===== src/rtl/import_config_sequencer.sv =====
// Bring-up sequencer: writes a := VAL_Z, b := VAL_Z, c := VAL_Y over a valid/ready
// register write bus, with a per-write stall timeout that parks the sequence in ERR.
module import_config_sequencer #(
    parameter int unsigned WIDTH   = 10,
    parameter int unsigned VAL_Z   = 0,
    parameter int unsigned VAL_Y   = 0,
    parameter int unsigned TIMEOUT = 15
) (
    input  logic             i_clk,
    input  logic             i_rst,
    input  logic             i_start,
    output logic             o_busy,
    output logic             o_done,
    output logic             o_err,
    output logic             o_wr_valid,
    output logic [1:0]       o_wr_addr,
    output logic [WIDTH-1:0] o_wr_data,
    input  logic             i_wr_ready,
    output logic [WIDTH-1:0] o_a,
    output logic [WIDTH-1:0] o_b,
    output logic [WIDTH-1:0] o_c
);

    localparam int unsigned      CNT_W    = 8;
    localparam logic [CNT_W-1:0] CNT_LAST = CNT_W'(TIMEOUT - 1);
    localparam logic [WIDTH-1:0] DATA_Z   = WIDTH'(VAL_Z);
    localparam logic [WIDTH-1:0] DATA_Y   = WIDTH'(VAL_Y);

    typedef enum logic [2:0] {
        IDLE = 3'd0,
        WR_A = 3'd1,
        WR_B = 3'd2,
        WR_C = 3'd3,
        DONE = 3'd4,
        ERR  = 3'd5
    } state_t;

    state_t           state;
    logic [CNT_W-1:0] cnt;

    // State, stall counter and all outputs move together so every output is a registered decode.
    always_ff @(posedge i_clk) begin
        if (i_rst) begin
            state      <= IDLE;
            cnt        <= '0;
            o_busy     <= 1'b0;
            o_done     <= 1'b0;
            o_err      <= 1'b0;
            o_wr_valid <= 1'b0;
            o_wr_addr  <= 2'd0;
            o_wr_data  <= '0;
            o_a        <= '0;
            o_b        <= '0;
            o_c        <= '0;
        end else begin
            o_done <= 1'b0;
            case (state)
                IDLE, DONE, ERR: begin
                    if (i_start) begin
                        state      <= WR_A;
                        cnt        <= '0;
                        o_err      <= 1'b0;
                        o_busy     <= 1'b1;
                        o_wr_valid <= 1'b1;
                        o_wr_addr  <= 2'd0;
                        o_wr_data  <= DATA_Z;
                    end
                end
                WR_A, WR_B, WR_C: begin
                    if (i_wr_ready) begin
                        cnt <= '0;
                        case (state)
                            WR_A: begin
                                o_a       <= o_wr_data;
                                state     <= WR_B;
                                o_wr_addr <= 2'd1;
                                o_wr_data <= DATA_Z;
                            end
                            WR_B: begin
                                o_b       <= o_wr_data;
                                state     <= WR_C;
                                o_wr_addr <= 2'd2;
                                o_wr_data <= DATA_Y;
                            end
                            default: begin
                                o_c        <= o_wr_data;
                                state      <= DONE;
                                o_done     <= 1'b1;
                                o_busy     <= 1'b0;
                                o_wr_valid <= 1'b0;
                            end
                        endcase
                    end else if (cnt == CNT_LAST) begin
                        // Ready still low on the last allowed cycle: abandon the sequence.
                        state      <= ERR;
                        cnt        <= '0;
                        o_err      <= 1'b1;
                        o_busy     <= 1'b0;
                        o_wr_valid <= 1'b0;
                    end else begin
                        cnt <= cnt + CNT_W'(1);
                    end
                end
                default: state <= IDLE;
            endcase
        end
    end

endmodule


===== config.mk =====
export PLATFORM = ihp-sg13g2
export DESIGN_NAME = import_config_sequencer
export DESIGN_NICKNAME = d
export VERILOG_FILES = /design/src/rtl/import_config_sequencer.sv
export SDC_FILE = /design/constraint.sdc
export NUM_CORES = 1
export LEC_CHECK = 0
export BUFFER_PORTS_ARGS = -buffer_cell sg13g2_buf_4
export CORE_UTILIZATION = 45
export CTS_BUF_LIST = sg13g2_buf_8
export DETAILED_ROUTE_END_ITERATION = 8
export PLACE_DENSITY = 0.79
export SLEW_MARGIN = 20
export SYNTH_ARGS = -nofsm -noshare
export SYNTH_HDL_FRONTEND = slang
export SYNTH_SLANG_ARGS = --single-unit
export TNS_END_PERCENT = 10

===== constraint.sdc =====
create_clock -name i_clk -period 0.9 [get_ports i_clk]
set_input_delay 0.045 -clock i_clk [delete_from_list [all_inputs] [get_ports i_clk]]
set_output_delay 0.045 -clock i_clk [all_outputs]
set_load 0.03 [all_outputs]

==> metrics.yaml, run 1 <==
timing:
  setup_ws_ns: -0.0562
  finalHoldViolations: 0
  setup_violations: 13
  min_period_ns: 0.956
  drv_fanout: 0
  slew_headroom: 0.922
  skew_ns: 0.00247
  worstMarginPinSlew_ns: 0.195
  max_freq_ghz: 1.05
  rsz0062_at_grt: "true"
  final_max_slew_viol_count: 0
  tns_ns: -0.407
  min_period_over_period: 1.06
yosys:
  syn-cell-area_sq_um: 1840
  ys_seq_area_frac: 0.426
  ys_types: 27
  netlist.area_leader.share: 0.426
  synth_seq_cells: 16
  synth_cells: 137
  yosys-top-cells-area: "dfrbpq_1, buf_1, nor3_1"
  syn_area_per_cell_sq_um: 13.4
  post-synth-top-area-cell: "dfrbpq_1"
  yosys_warnings: 1
floorplanning:
  dieHeight_microns: 98.9
  core_area_sq_um: 3830
  fp-row-count: 16
  start_util: 0.480
  nWellTaps: 0
  die_area_sq_um: 9780
  io_pins: 50
  die_w_microns: 98.9
status:
  outcome: "complete, but fails checks"
  failed_checks: "negative setup slack"
run:
  cap_violations: 0
power:
  p_comb_frac: 0.217
  switching_share: 0.247
  ir_worst_vdd_mv: 5.15
  p_clk_frac: 0.290
  p_int_mw: 1.61
  leakagePower_nw: 99.1
  switching_power_uw: 530
  cellPowerDensity_nw_per_um2: 880
  seqPwrFrac: 0.493
worst_setup_path:
  critical_path_class: "reg2reg"
  rr_endpoint: "cnt[7]$_SDFFE_PP0P_"
  cp_data_arrival_time_ns: 0.98
  rr_worst_depth: 5
  r2r_slack_ns: -0.06
  worstPathMaxFanout: 4
  worst_path_largest_cell_delay_ns: 0.19
  r2r_start: "state[1]$_SDFFE_PP0P_"
  end_kind: "flop"
  crit_family: "simple AND/OR/NAND/NOR gates"
  cp.buffers_inverters: 0
  crit_chain: "nand2b_2, o21ai_1, and3_1, nand3_1, mux2_1"
  crit_required_ns: 0.92
  cp-start-kind: "flop"
  cp_slowest_cell: "dfrbpq_2"
clock_network:
  clkTransAtPathRegs_ns: 0.02
  cts_setup_buffers: 0
  cts_root_buf: "buf_8"
  h-tree-depth: 2
  cts_made_buffers: 5
  ctsLongestPathBuffers: 2
  cts_hold_buf: 0
  cts_tree: "built"
  clk_latency_ns: 0.14
  clock_sinks: 16
routing:
  drc: 0
  avgViaCountPerCell: 4.68
  wl_metal2_microns: 1840
  ant_nets: 0
  dr.max_layer_used: "Metal4"
  via_count: 894
  wl_per_cell_microns: 19.2
  first_pass_iters: 4
  dr_wl_metal3_microns: 1720
  wl_metal4_microns: 96
  routed_wl_microns: 3660
  drt_iter0_drc: 51
min_path:
  hold_path_class: "in2reg"
  whs_path_depth: 2
  hold-path-endpoint: "cnt[6]$_SDFFE_PP0P_"
  hold_start: "i_rst"
layout:
  fillCellCount: 198
  drive_gt1_frac: 0.178
  regArea_sq_um: 789
  diodes: 0
  fin_nets: 194
  final_cells: 191
  area_growth_pct: 32.5
  final_util: 0.635
  design_area_sq_um: 2430
  multi_input_area_sq_um: 733
grt:
  track_usage: 0.0568
  grt_overflow_total: 0
  grt_pass1_wl_microns: 5750
  antenna_found_initial: 0
  grt_max_degree: 9
  grt_pass1_vias: 919
placed_design:
  dp_cells: 183
  place_congestion: 0.573
  place_hpwl_microns: 3010
  portBuffers: 9
  placed_area_sq_um: 2260
==> flip-flops by register name, summed over array words and instances, names as in the netlist <==
name / cells
o_wr_valid: 1
state: 3
o_wr_addr: 2
o_done: 1
o_err: 1
cnt: 8
==> worst max-delay path by stage <==
| stage | from | to | cells past startpoint |
|---|---|---|---|
| 4_1_cts | cnt[4]$_SDFFE_PP0P_ | state[0]$_SDFFE_PP0P_ | 5 |
| 5_1_grt | cnt[4]$_SDFFE_PP0P_ | state[0]$_SDFFE_PP0P_ | 6 |
| 3_3_place_gp | cnt[4]$_SDFFE_PP0P_ | state[0]$_SDFFE_PP0P_ | 5 |
| 6_report | state[1]$_SDFFE_PP0P_ | cnt[7]$_SDFFE_PP0P_ | 5 |
| 2_1_floorplan | state[1]$_SDFFE_PP0P_ | cnt[7]$_SDFFE_PP0P_ | 5 |
| 3_5_place_dp | cnt[4]$_SDFFE_PP0P_ | o_wr_valid$_SDFFE_PP0P_ | 5 |
==> layout make-up <==
class,instances,share of cell area
Clock inverter,3,0.00671
Inverter,7,0.0156
Multi-Input combinational cell,68,0.301
Tie cell,56,0.167
Timing Repair Buffer,36,0.137
Clock buffer,5,0.0484
Sequential cell,16,0.324
==> Yosys cell counts <==
cell	count
nor2_2	1
mux2_2	1
and2_1	4
nor2_1	5
tielo	1
nand2_1	5
a21o_1	1
nor2b_1	5
o21ai_1	4
inv_1	7
tiehi	1
nand3_1	5
dfrbpq_1	16
nor3_1	10
buf_1	44
a22oi_1	1
nor4_1	1
and3_1	2
nand2b_1	2
nor3_2	1
nand2_2	1
xnor2_1	1
a221oi_1	2
mux2_1	1
xor2_1	3
a21oi_1	9
nand4_1	3
==> through the flow <==
step | setup WS, ns | hold WS, ns | total power, mW
4_1_cts | -0.0605 | 0.0550 | 2.14
3_5_place_dp | -0.0928 | 0.202 | 1.49
3_3_place_gp | -0.0530 | 0.197 | 1.48
6_report | -0.0562 | 0.0586 | 2.14
5_1_grt | -0.156 | 0.0574 | 2.24
2_1_floorplan | -0.0590 | 0.142 | 1.38
==> power by group through the flow <==
stage	combinational (mW)	sequential [mW]	clock, mW
2_1_floorplan	0.298	1.09	0
3_3_place_gp	0.422	1.06	0
3_5_place_dp	0.427	1.06	0
4_1_cts	0.446	1.06	0.635
5_1_grt	0.508	1.06	0.670
6_report	0.466	1.06	0.621
==> placed cells by master, fill, tap and decap left out, drive strengths merged, types with 2 or more instances in the layout <==
cell	n
buf	41
o21ai	4
dfrbpq	16
tiehi	16
inv	10
nor3	11
nand4	3
nand3	5
nand2	6
nand2b	2
a21oi	9
nor2b	5
tielo	40
a221oi	2
xor2	3
and2	4
mux2	2
nor2	6
and3	2
==> kinds of logic (layout without fill, tap and decap cells) <==
group / Yosys count / in the layout / synth area share
other: 2 / 56 / 0.00790
buffers and inverters: 51 / 51 / 0.194
multiplexers: 2 / 2 / 0.0207
AO/OA/AOI/OAI: 17 / 17 / 0.0928
XOR/XNOR: 4 / 4 / 0.0316
flip-flops: 16 / 16 / 0.426
AND/OR/NAND/NOR: 45 / 45 / 0.226
==> metal layers <==
| metal | global-route usage | up-vias |
|---|---|---|
| Metal1 | - | 479 |
| Metal2 | 0.134 | 391 |
| Metal3 | 0.0974 | 24 |
| Metal4 | 0 | 0 |
| Metal5 | 0 | - |
==> timing repair <==
action | CTS | global route
gates resized for setup | 8 | 3
pin swaps | 8 | 3
cloned | 0 | 0
endpoints found under the setup margin | 15 | 15
Power figures use the tool's default switching activity.
==> run 2: changes to the inputs <==
--- a/config.mk
+++ b/config.mk
@@ -6,6 +6,7 @@
 export NUM_CORES = 1
 export LEC_CHECK = 0
 export BUFFER_PORTS_ARGS = -buffer_cell sg13g2_buf_4
+export CORE_MARGIN = 18
 export CORE_UTILIZATION = 45
 export CTS_BUF_LIST = sg13g2_buf_8
 export DETAILED_ROUTE_END_ITERATION = 8
==> run 2 against run 1 <==
The run still ends with negative setup slack unresolved. Maximum frequency down 1.8%. Cell count up 2.6%. Power up 2.2%. Hold slack better by 0.014 ns. Worst setup slack worse by 0.017 ns.
==> metrics.yaml, run 2 (same netlist as run 1, synthesis figures left out) <==
status:
  outcome: "complete, but fails checks"
  failed_checks: "negative setup slack"
worst_setup_path:
  cp.buffers_inverters: 0
  cp_slowest_cell: "nand4_1"
  crit_chain: "nor4_2, nand4_1, and2_2, o21ai_1, a21oi_1"
  rr_worst_depth: 5
  r2r_start: "cnt[4]$_SDFFE_PP0P_"
  cp-start-kind: "flop"
  end_kind: "flop"
  worst_path_largest_cell_delay_ns: 0.20
  rr_endpoint: "state[0]$_SDFFE_PP0P_"
  cp_data_arrival_time_ns: 0.99
  critical_path_class: "reg2reg"
  r2r_slack_ns: -0.07
  crit_required_ns: 0.92
  worstPathMaxFanout: 5
  crit_family: "simple AND/OR/NAND/NOR gates"
routing:
  drt_iter0_drc: 136
  first_pass_iters: 4
  avgViaCountPerCell: 4.52
  via_count: 886
  routed_wl_microns: 3980
  drc: 0
  ant_nets: 0
  wl_per_cell_microns: 20.3
grt:
  grt_pass1_wl_microns: 6180
  antenna_found_initial: 0
  track_usage: 0.0619
  grt_max_degree: 9
  grt_overflow_total: 0
  grt_pass1_vias: 961
floorplanning:
  die_area_sq_um: 9980
  die_w_microns: 99.9
  fp-row-count: 16
  core_area_sq_um: 3830
  start_util: 0.480
  nWellTaps: 0
  io_pins: 50
  dieHeight_microns: 99.9
clock_network:
  clkTransAtPathRegs_ns: 0.03
  cts_tree: "built"
  clk_latency_ns: 0.14
  h-tree-depth: 2
  cts_made_buffers: 5
  cts_hold_buf: 0
  ctsLongestPathBuffers: 2
  cts_root_buf: "buf_8"
  clock_sinks: 16
layout:
  largest_registers: "cnt: 8 flops, state: 3 flops, o_wr_addr: 2 flops"
  area_growth_pct: 37.8
  final_cell_mix: "tielo, buf_1, tiehi"
  multi_input_area_sq_um: 769
  regArea_sq_um: 791
  largest_reg_flops: 8
  fin_nets: 200
  drive_gt1_frac: 0.235
  diodes: 0
  design_area_sq_um: 2530
  final_common_cell: "tielo"
  fillCellCount: 197
  final_util: 0.661
  top_register: "cnt"
timing:
  setup_ws_ns: -0.0733
  final_max_slew_viol_count: 0
  worstMarginPinSlew_ns: 0.170
  holdWs_ns: 0.0726
  rsz0062_at_grt: "true"
  setup_violations: 15
  slew_headroom: 0.932
  finalHoldViolations: 0
  min_period_over_period: 1.08
  skew_ns: 0.00377
  max_freq_ghz: 1.03
  drv_fanout: 0
  tns_ns: -0.641
  min_period_ns: 0.973
min_path:
  hold_path_class: "in2reg"
  hold_start: "i_rst"
  hold-path-endpoint: "cnt[4]$_SDFFE_PP0P_"
  whs_path_depth: 2
run:
  cap_violations: 0
power:
  ir_worst_vdd_mv: 5.97
  cellPowerDensity_nw_per_um2: 865
  leakagePower_nw: 94.5
placed_design:
  placed_area_sq_um: 2270
  place_congestion: 0.553
  place_hpwl_microns: 3100
  portBuffers: 9
## run 2: power by group
part / internal, mW / switching [mW] / total, mW
sequential: 1.03 / 0.0229 / 1.06
combinational: 0.194 / 0.326 / 0.521
clock: 0.414 / 0.199 / 0.614
total: 1.64 / 0.548 / 2.19
## run 2: stage by stage
stage / std cells / setup slack (ns) / power [mW]
final: 196 / -0.0733 / 2.19
after global routing: 196 / -0.115 / 2.29
after CTS: 196 / -0.0477 / 2.16
after detailed placement: 185 / -0.0727 / 1.50
after global placement: 185 / -0.0469 / 1.49
after floorplan: 191 / -0.0590 / 1.38
## run 2: layout make-up
class	count	area share
tie cells	56	0.160
clock buffers	5	0.0466
multi-input cells	68	0.304
inverters	7	0.0150
clock inverters	2	0.00430
repair buffers	42	0.158
flip-flops and latches	16	0.312
## run 2: worst max-delay path by stage
stage / start / slack (ns) / cells past startpoint / endpoint
after floorplan: state[1]$_SDFFE_PP0P_ / -0.06 / 5 / cnt[7]$_SDFFE_PP0P_
after global placement: cnt[5]$_SDFFE_PP0P_ / -0.05 / 5 / state[0]$_SDFFE_PP0P_
after detailed placement: state[1]$_SDFFE_PP0P_ / -0.07 / 6 / o_wr_addr[1]$_SDFFE_PP0P_
after CTS: state[0]$_SDFFE_PP0P_ / -0.05 / 6 / cnt[1]$_SDFFE_PP0P_
after global routing: cnt[4]$_SDFFE_PP0P_ / -0.12 / 5 / o_wr_valid$_SDFFE_PP0P_
final: cnt[4]$_SDFFE_PP0P_ / -0.07 / 5 / state[0]$_SDFFE_PP0P_
## run 2: worst register-to-register path, stage delays in order, from the launching register on
cell and delay [ns]:
dfrbpq_2 0.18, nor4_2 0.13, nand4_1 0.20, and2_2 0.17, o21ai_1 0.09, a21oi_1 0.07
## run 2: timing repair
action,CTS,global route
setup endpoints to repair,15,15
pin swaps,10,10
setup buffers,4,0
gates cloned,0,0
hold endpoints to repair,0,0
resized for setup,14,8
## run 2: layer usage
layer / up-vias / global-route usage / routed length, microns / share of wire
Metal3: 23 / 0.0904 / 1630 / 0.41
Metal5: - / 0 / 0 / 0
Metal1: 490 / - / - / -
Metal4: 0 / 0.00253 / 118 / 0.030
Metal2: 373 / 0.164 / 2230 / 0.56
==> run 3: changes to the inputs <==
--- a/config.mk
+++ b/config.mk
@@ -10,6 +10,7 @@
 export CORE_UTILIZATION = 45
 export CTS_BUF_LIST = sg13g2_buf_8
 export DETAILED_ROUTE_END_ITERATION = 8
+export MAX_ROUTING_LAYER = Metal4
 export PLACE_DENSITY = 0.79
 export SLEW_MARGIN = 20
 export SYNTH_ARGS = -nofsm -noshare
==> run 3 against run 2 <==
The run still ends with negative setup slack unresolved. Clock power about the same. Clock skew about the same. Cell count unchanged. Final area unchanged. Die area unchanged. Utilization unchanged. Critical endpoint unchanged. Highest routed layer unchanged.
==> metrics.yaml, run 3 (same netlist as run 1, synthesis figures left out) <==
worst_setup_path:
  rr_worst_depth: 5
  crit_required_ns: 0.92
  cp_data_arrival_time_ns: 0.99
  crit_chain: "nor4_2, nand4_1, and2_2, o21ai_1, a21oi_1"
  r2r_start: "cnt[4]$_SDFFE_PP0P_"
  critical_path_class: "reg2reg"
  cp-start-kind: "flop"
  worstPathMaxFanout: 5
  cp_slowest_cell: "nand4_1"
  end_kind: "flop"
  worst_path_largest_cell_delay_ns: 0.20
  rr_endpoint: "state[0]$_SDFFE_PP0P_"
  r2r_slack_ns: -0.07
grt:
  grt_max_degree: 9
  grt_overflow_total: 0
  grt_pass1_vias: 965
  antenna_found_initial: 0
  track_usage: 0.0862
  grt_pass1_wl_microns: 6190
timing:
  rsz0062_at_grt: "true"
  final_max_slew_viol_count: 0
  min_period_ns: 0.972
  setup_violations: 15
  worstMarginPinSlew_ns: 0.170
  setup_ws_ns: -0.0721
  drv_fanout: 0
  slew_headroom: 0.932
  skew_ns: 0.00374
  min_period_over_period: 1.08
  finalHoldViolations: 0
  max_freq_ghz: 1.03
clock_network:
  clkTransAtPathRegs_ns: 0.03
  cts_hold_buf: 0
  h-tree-depth: 2
  clock_sinks: 16
  clk_latency_ns: 0.14
  ctsLongestPathBuffers: 2
  cts_made_buffers: 5
  cts_tree: "built"
  cts_root_buf: "buf_8"
routing:
  avgViaCountPerCell: 4.54
  wl_per_cell_microns: 20.3
  routed_wl_microns: 3980
  via_count: 889
  first_pass_iters: 4
  drc: 0
  drt_iter0_drc: 131
  ant_nets: 0
floorplanning:
  nWellTaps: 0
  fp-row-count: 16
  core_area_sq_um: 3830
  die_area_sq_um: 9980
  dieHeight_microns: 99.9
  die_w_microns: 99.9
  io_pins: 50
  start_util: 0.480
layout:
  final_common_cell: "tielo"
  top_register: "cnt"
  area_growth_pct: 37.8
  fin_nets: 200
  final_util: 0.661
  drive_gt1_frac: 0.235
  fillCellCount: 197
  final_cell_mix: "tielo, buf_1, tiehi"
  diodes: 0
  largest_registers: "cnt: 8 flops, state: 3 flops, o_wr_addr: 2 flops"
  design_area_sq_um: 2530
  largest_reg_flops: 8
run:
  cap_violations: 0
min_path:
  hold-path-endpoint: "cnt[4]$_SDFFE_PP0P_"
  whs_path_depth: 2
  hold_start: "i_rst"
  hold_path_class: "in2reg"
placed_design:
  portBuffers: 9
  place_hpwl_microns: 3100
  placed_area_sq_um: 2270
  place_congestion: 0.692
power:
  cellPowerDensity_nw_per_um2: 865
  ir_worst_vdd_mv: 5.98
  leakagePower_nw: 94.5
status:
  outcome: "complete, but fails checks"
  failed_checks: "negative setup slack"
-- run 3: layout make-up --
class	count	area, sq um	share of cell area
Sequential cell	16	791	0.312
Multi-Input combinational cell	68	769	0.304
Tie cell	56	406	0.160
Timing Repair Buffer	42	399	0.158
Clock buffer	5	118	0.0466
Inverter	7	38.1	0.0150
Clock inverter	2	10.9	0.00430
-- run 3: worst max-delay path, delay by kind of cell (launching register included) --
| family | cells | cell delay, ns |
|---|---|---|
| and+or+nand+nor | 3 | 0.50 |
| DFF | 1 | 0.18 |
| AOI/OAI and AO/OA | 2 | 0.16 |
-- run 3: worst max path at each step --
| stage | startpoint | endpoint | slack [ns] | cells after the start |
|---|---|---|---|---|
| floorplan | state[1]$_SDFFE_PP0P_ | cnt[7]$_SDFFE_PP0P_ | -0.06 | 5 |
| detailed placement | state[1]$_SDFFE_PP0P_ | o_wr_addr[1]$_SDFFE_PP0P_ | -0.07 | 6 |
| CTS | state[0]$_SDFFE_PP0P_ | cnt[1]$_SDFFE_PP0P_ | -0.05 | 6 |
| global route | cnt[4]$_SDFFE_PP0P_ | o_wr_valid$_SDFFE_PP0P_ | -0.12 | 5 |
| global placement | cnt[5]$_SDFFE_PP0P_ | state[0]$_SDFFE_PP0P_ | -0.05 | 5 |
| finish | cnt[4]$_SDFFE_PP0P_ | state[0]$_SDFFE_PP0P_ | -0.07 | 5 |
-- run 3: through the flow --
step / setup slack [ns] / power [mW] / hold slack [ns] / setup TNS, ns / cells
floorplan: -0.0590 / 1.38 / 0.142 / -0.203 / 191
global placement: -0.0469 / 1.49 / 0.210 / -0.202 / 185
detailed placement: -0.0727 / 1.50 / 0.210 / -0.529 / 185
CTS: -0.0477 / 2.16 / 0.0600 / -0.412 / 196
global route: -0.115 / 2.29 / 0.0702 / -1.44 / 196
finish: -0.0721 / 2.19 / 0.0731 / -0.618 / 196
-- run 3: what timing repair did --
item                                    4_1_cts  5_1_grt
setup buffers                                 4        0
endpoints found under the setup margin       15       15
gates resized for setup                      14        8
gates cloned                                  0        0
pin swaps                                    10       10
endpoints found under the hold margin         0        0
-- run 3: power by group --
group	switching (mW)	internal, mW	total (mW)
registers	0.0229	1.03	1.06
clock network	0.199	0.414	0.613
logic	0.327	0.194	0.521
-- run 3: per-layer routing --
layer   global-route usage  up-vias  wire (microns)
Metal5                   -        -               0
Metal4             0.00253        0             127
Metal3              0.0904       22            1640
Metal2               0.164      377            2210
Metal1                   -      490               -
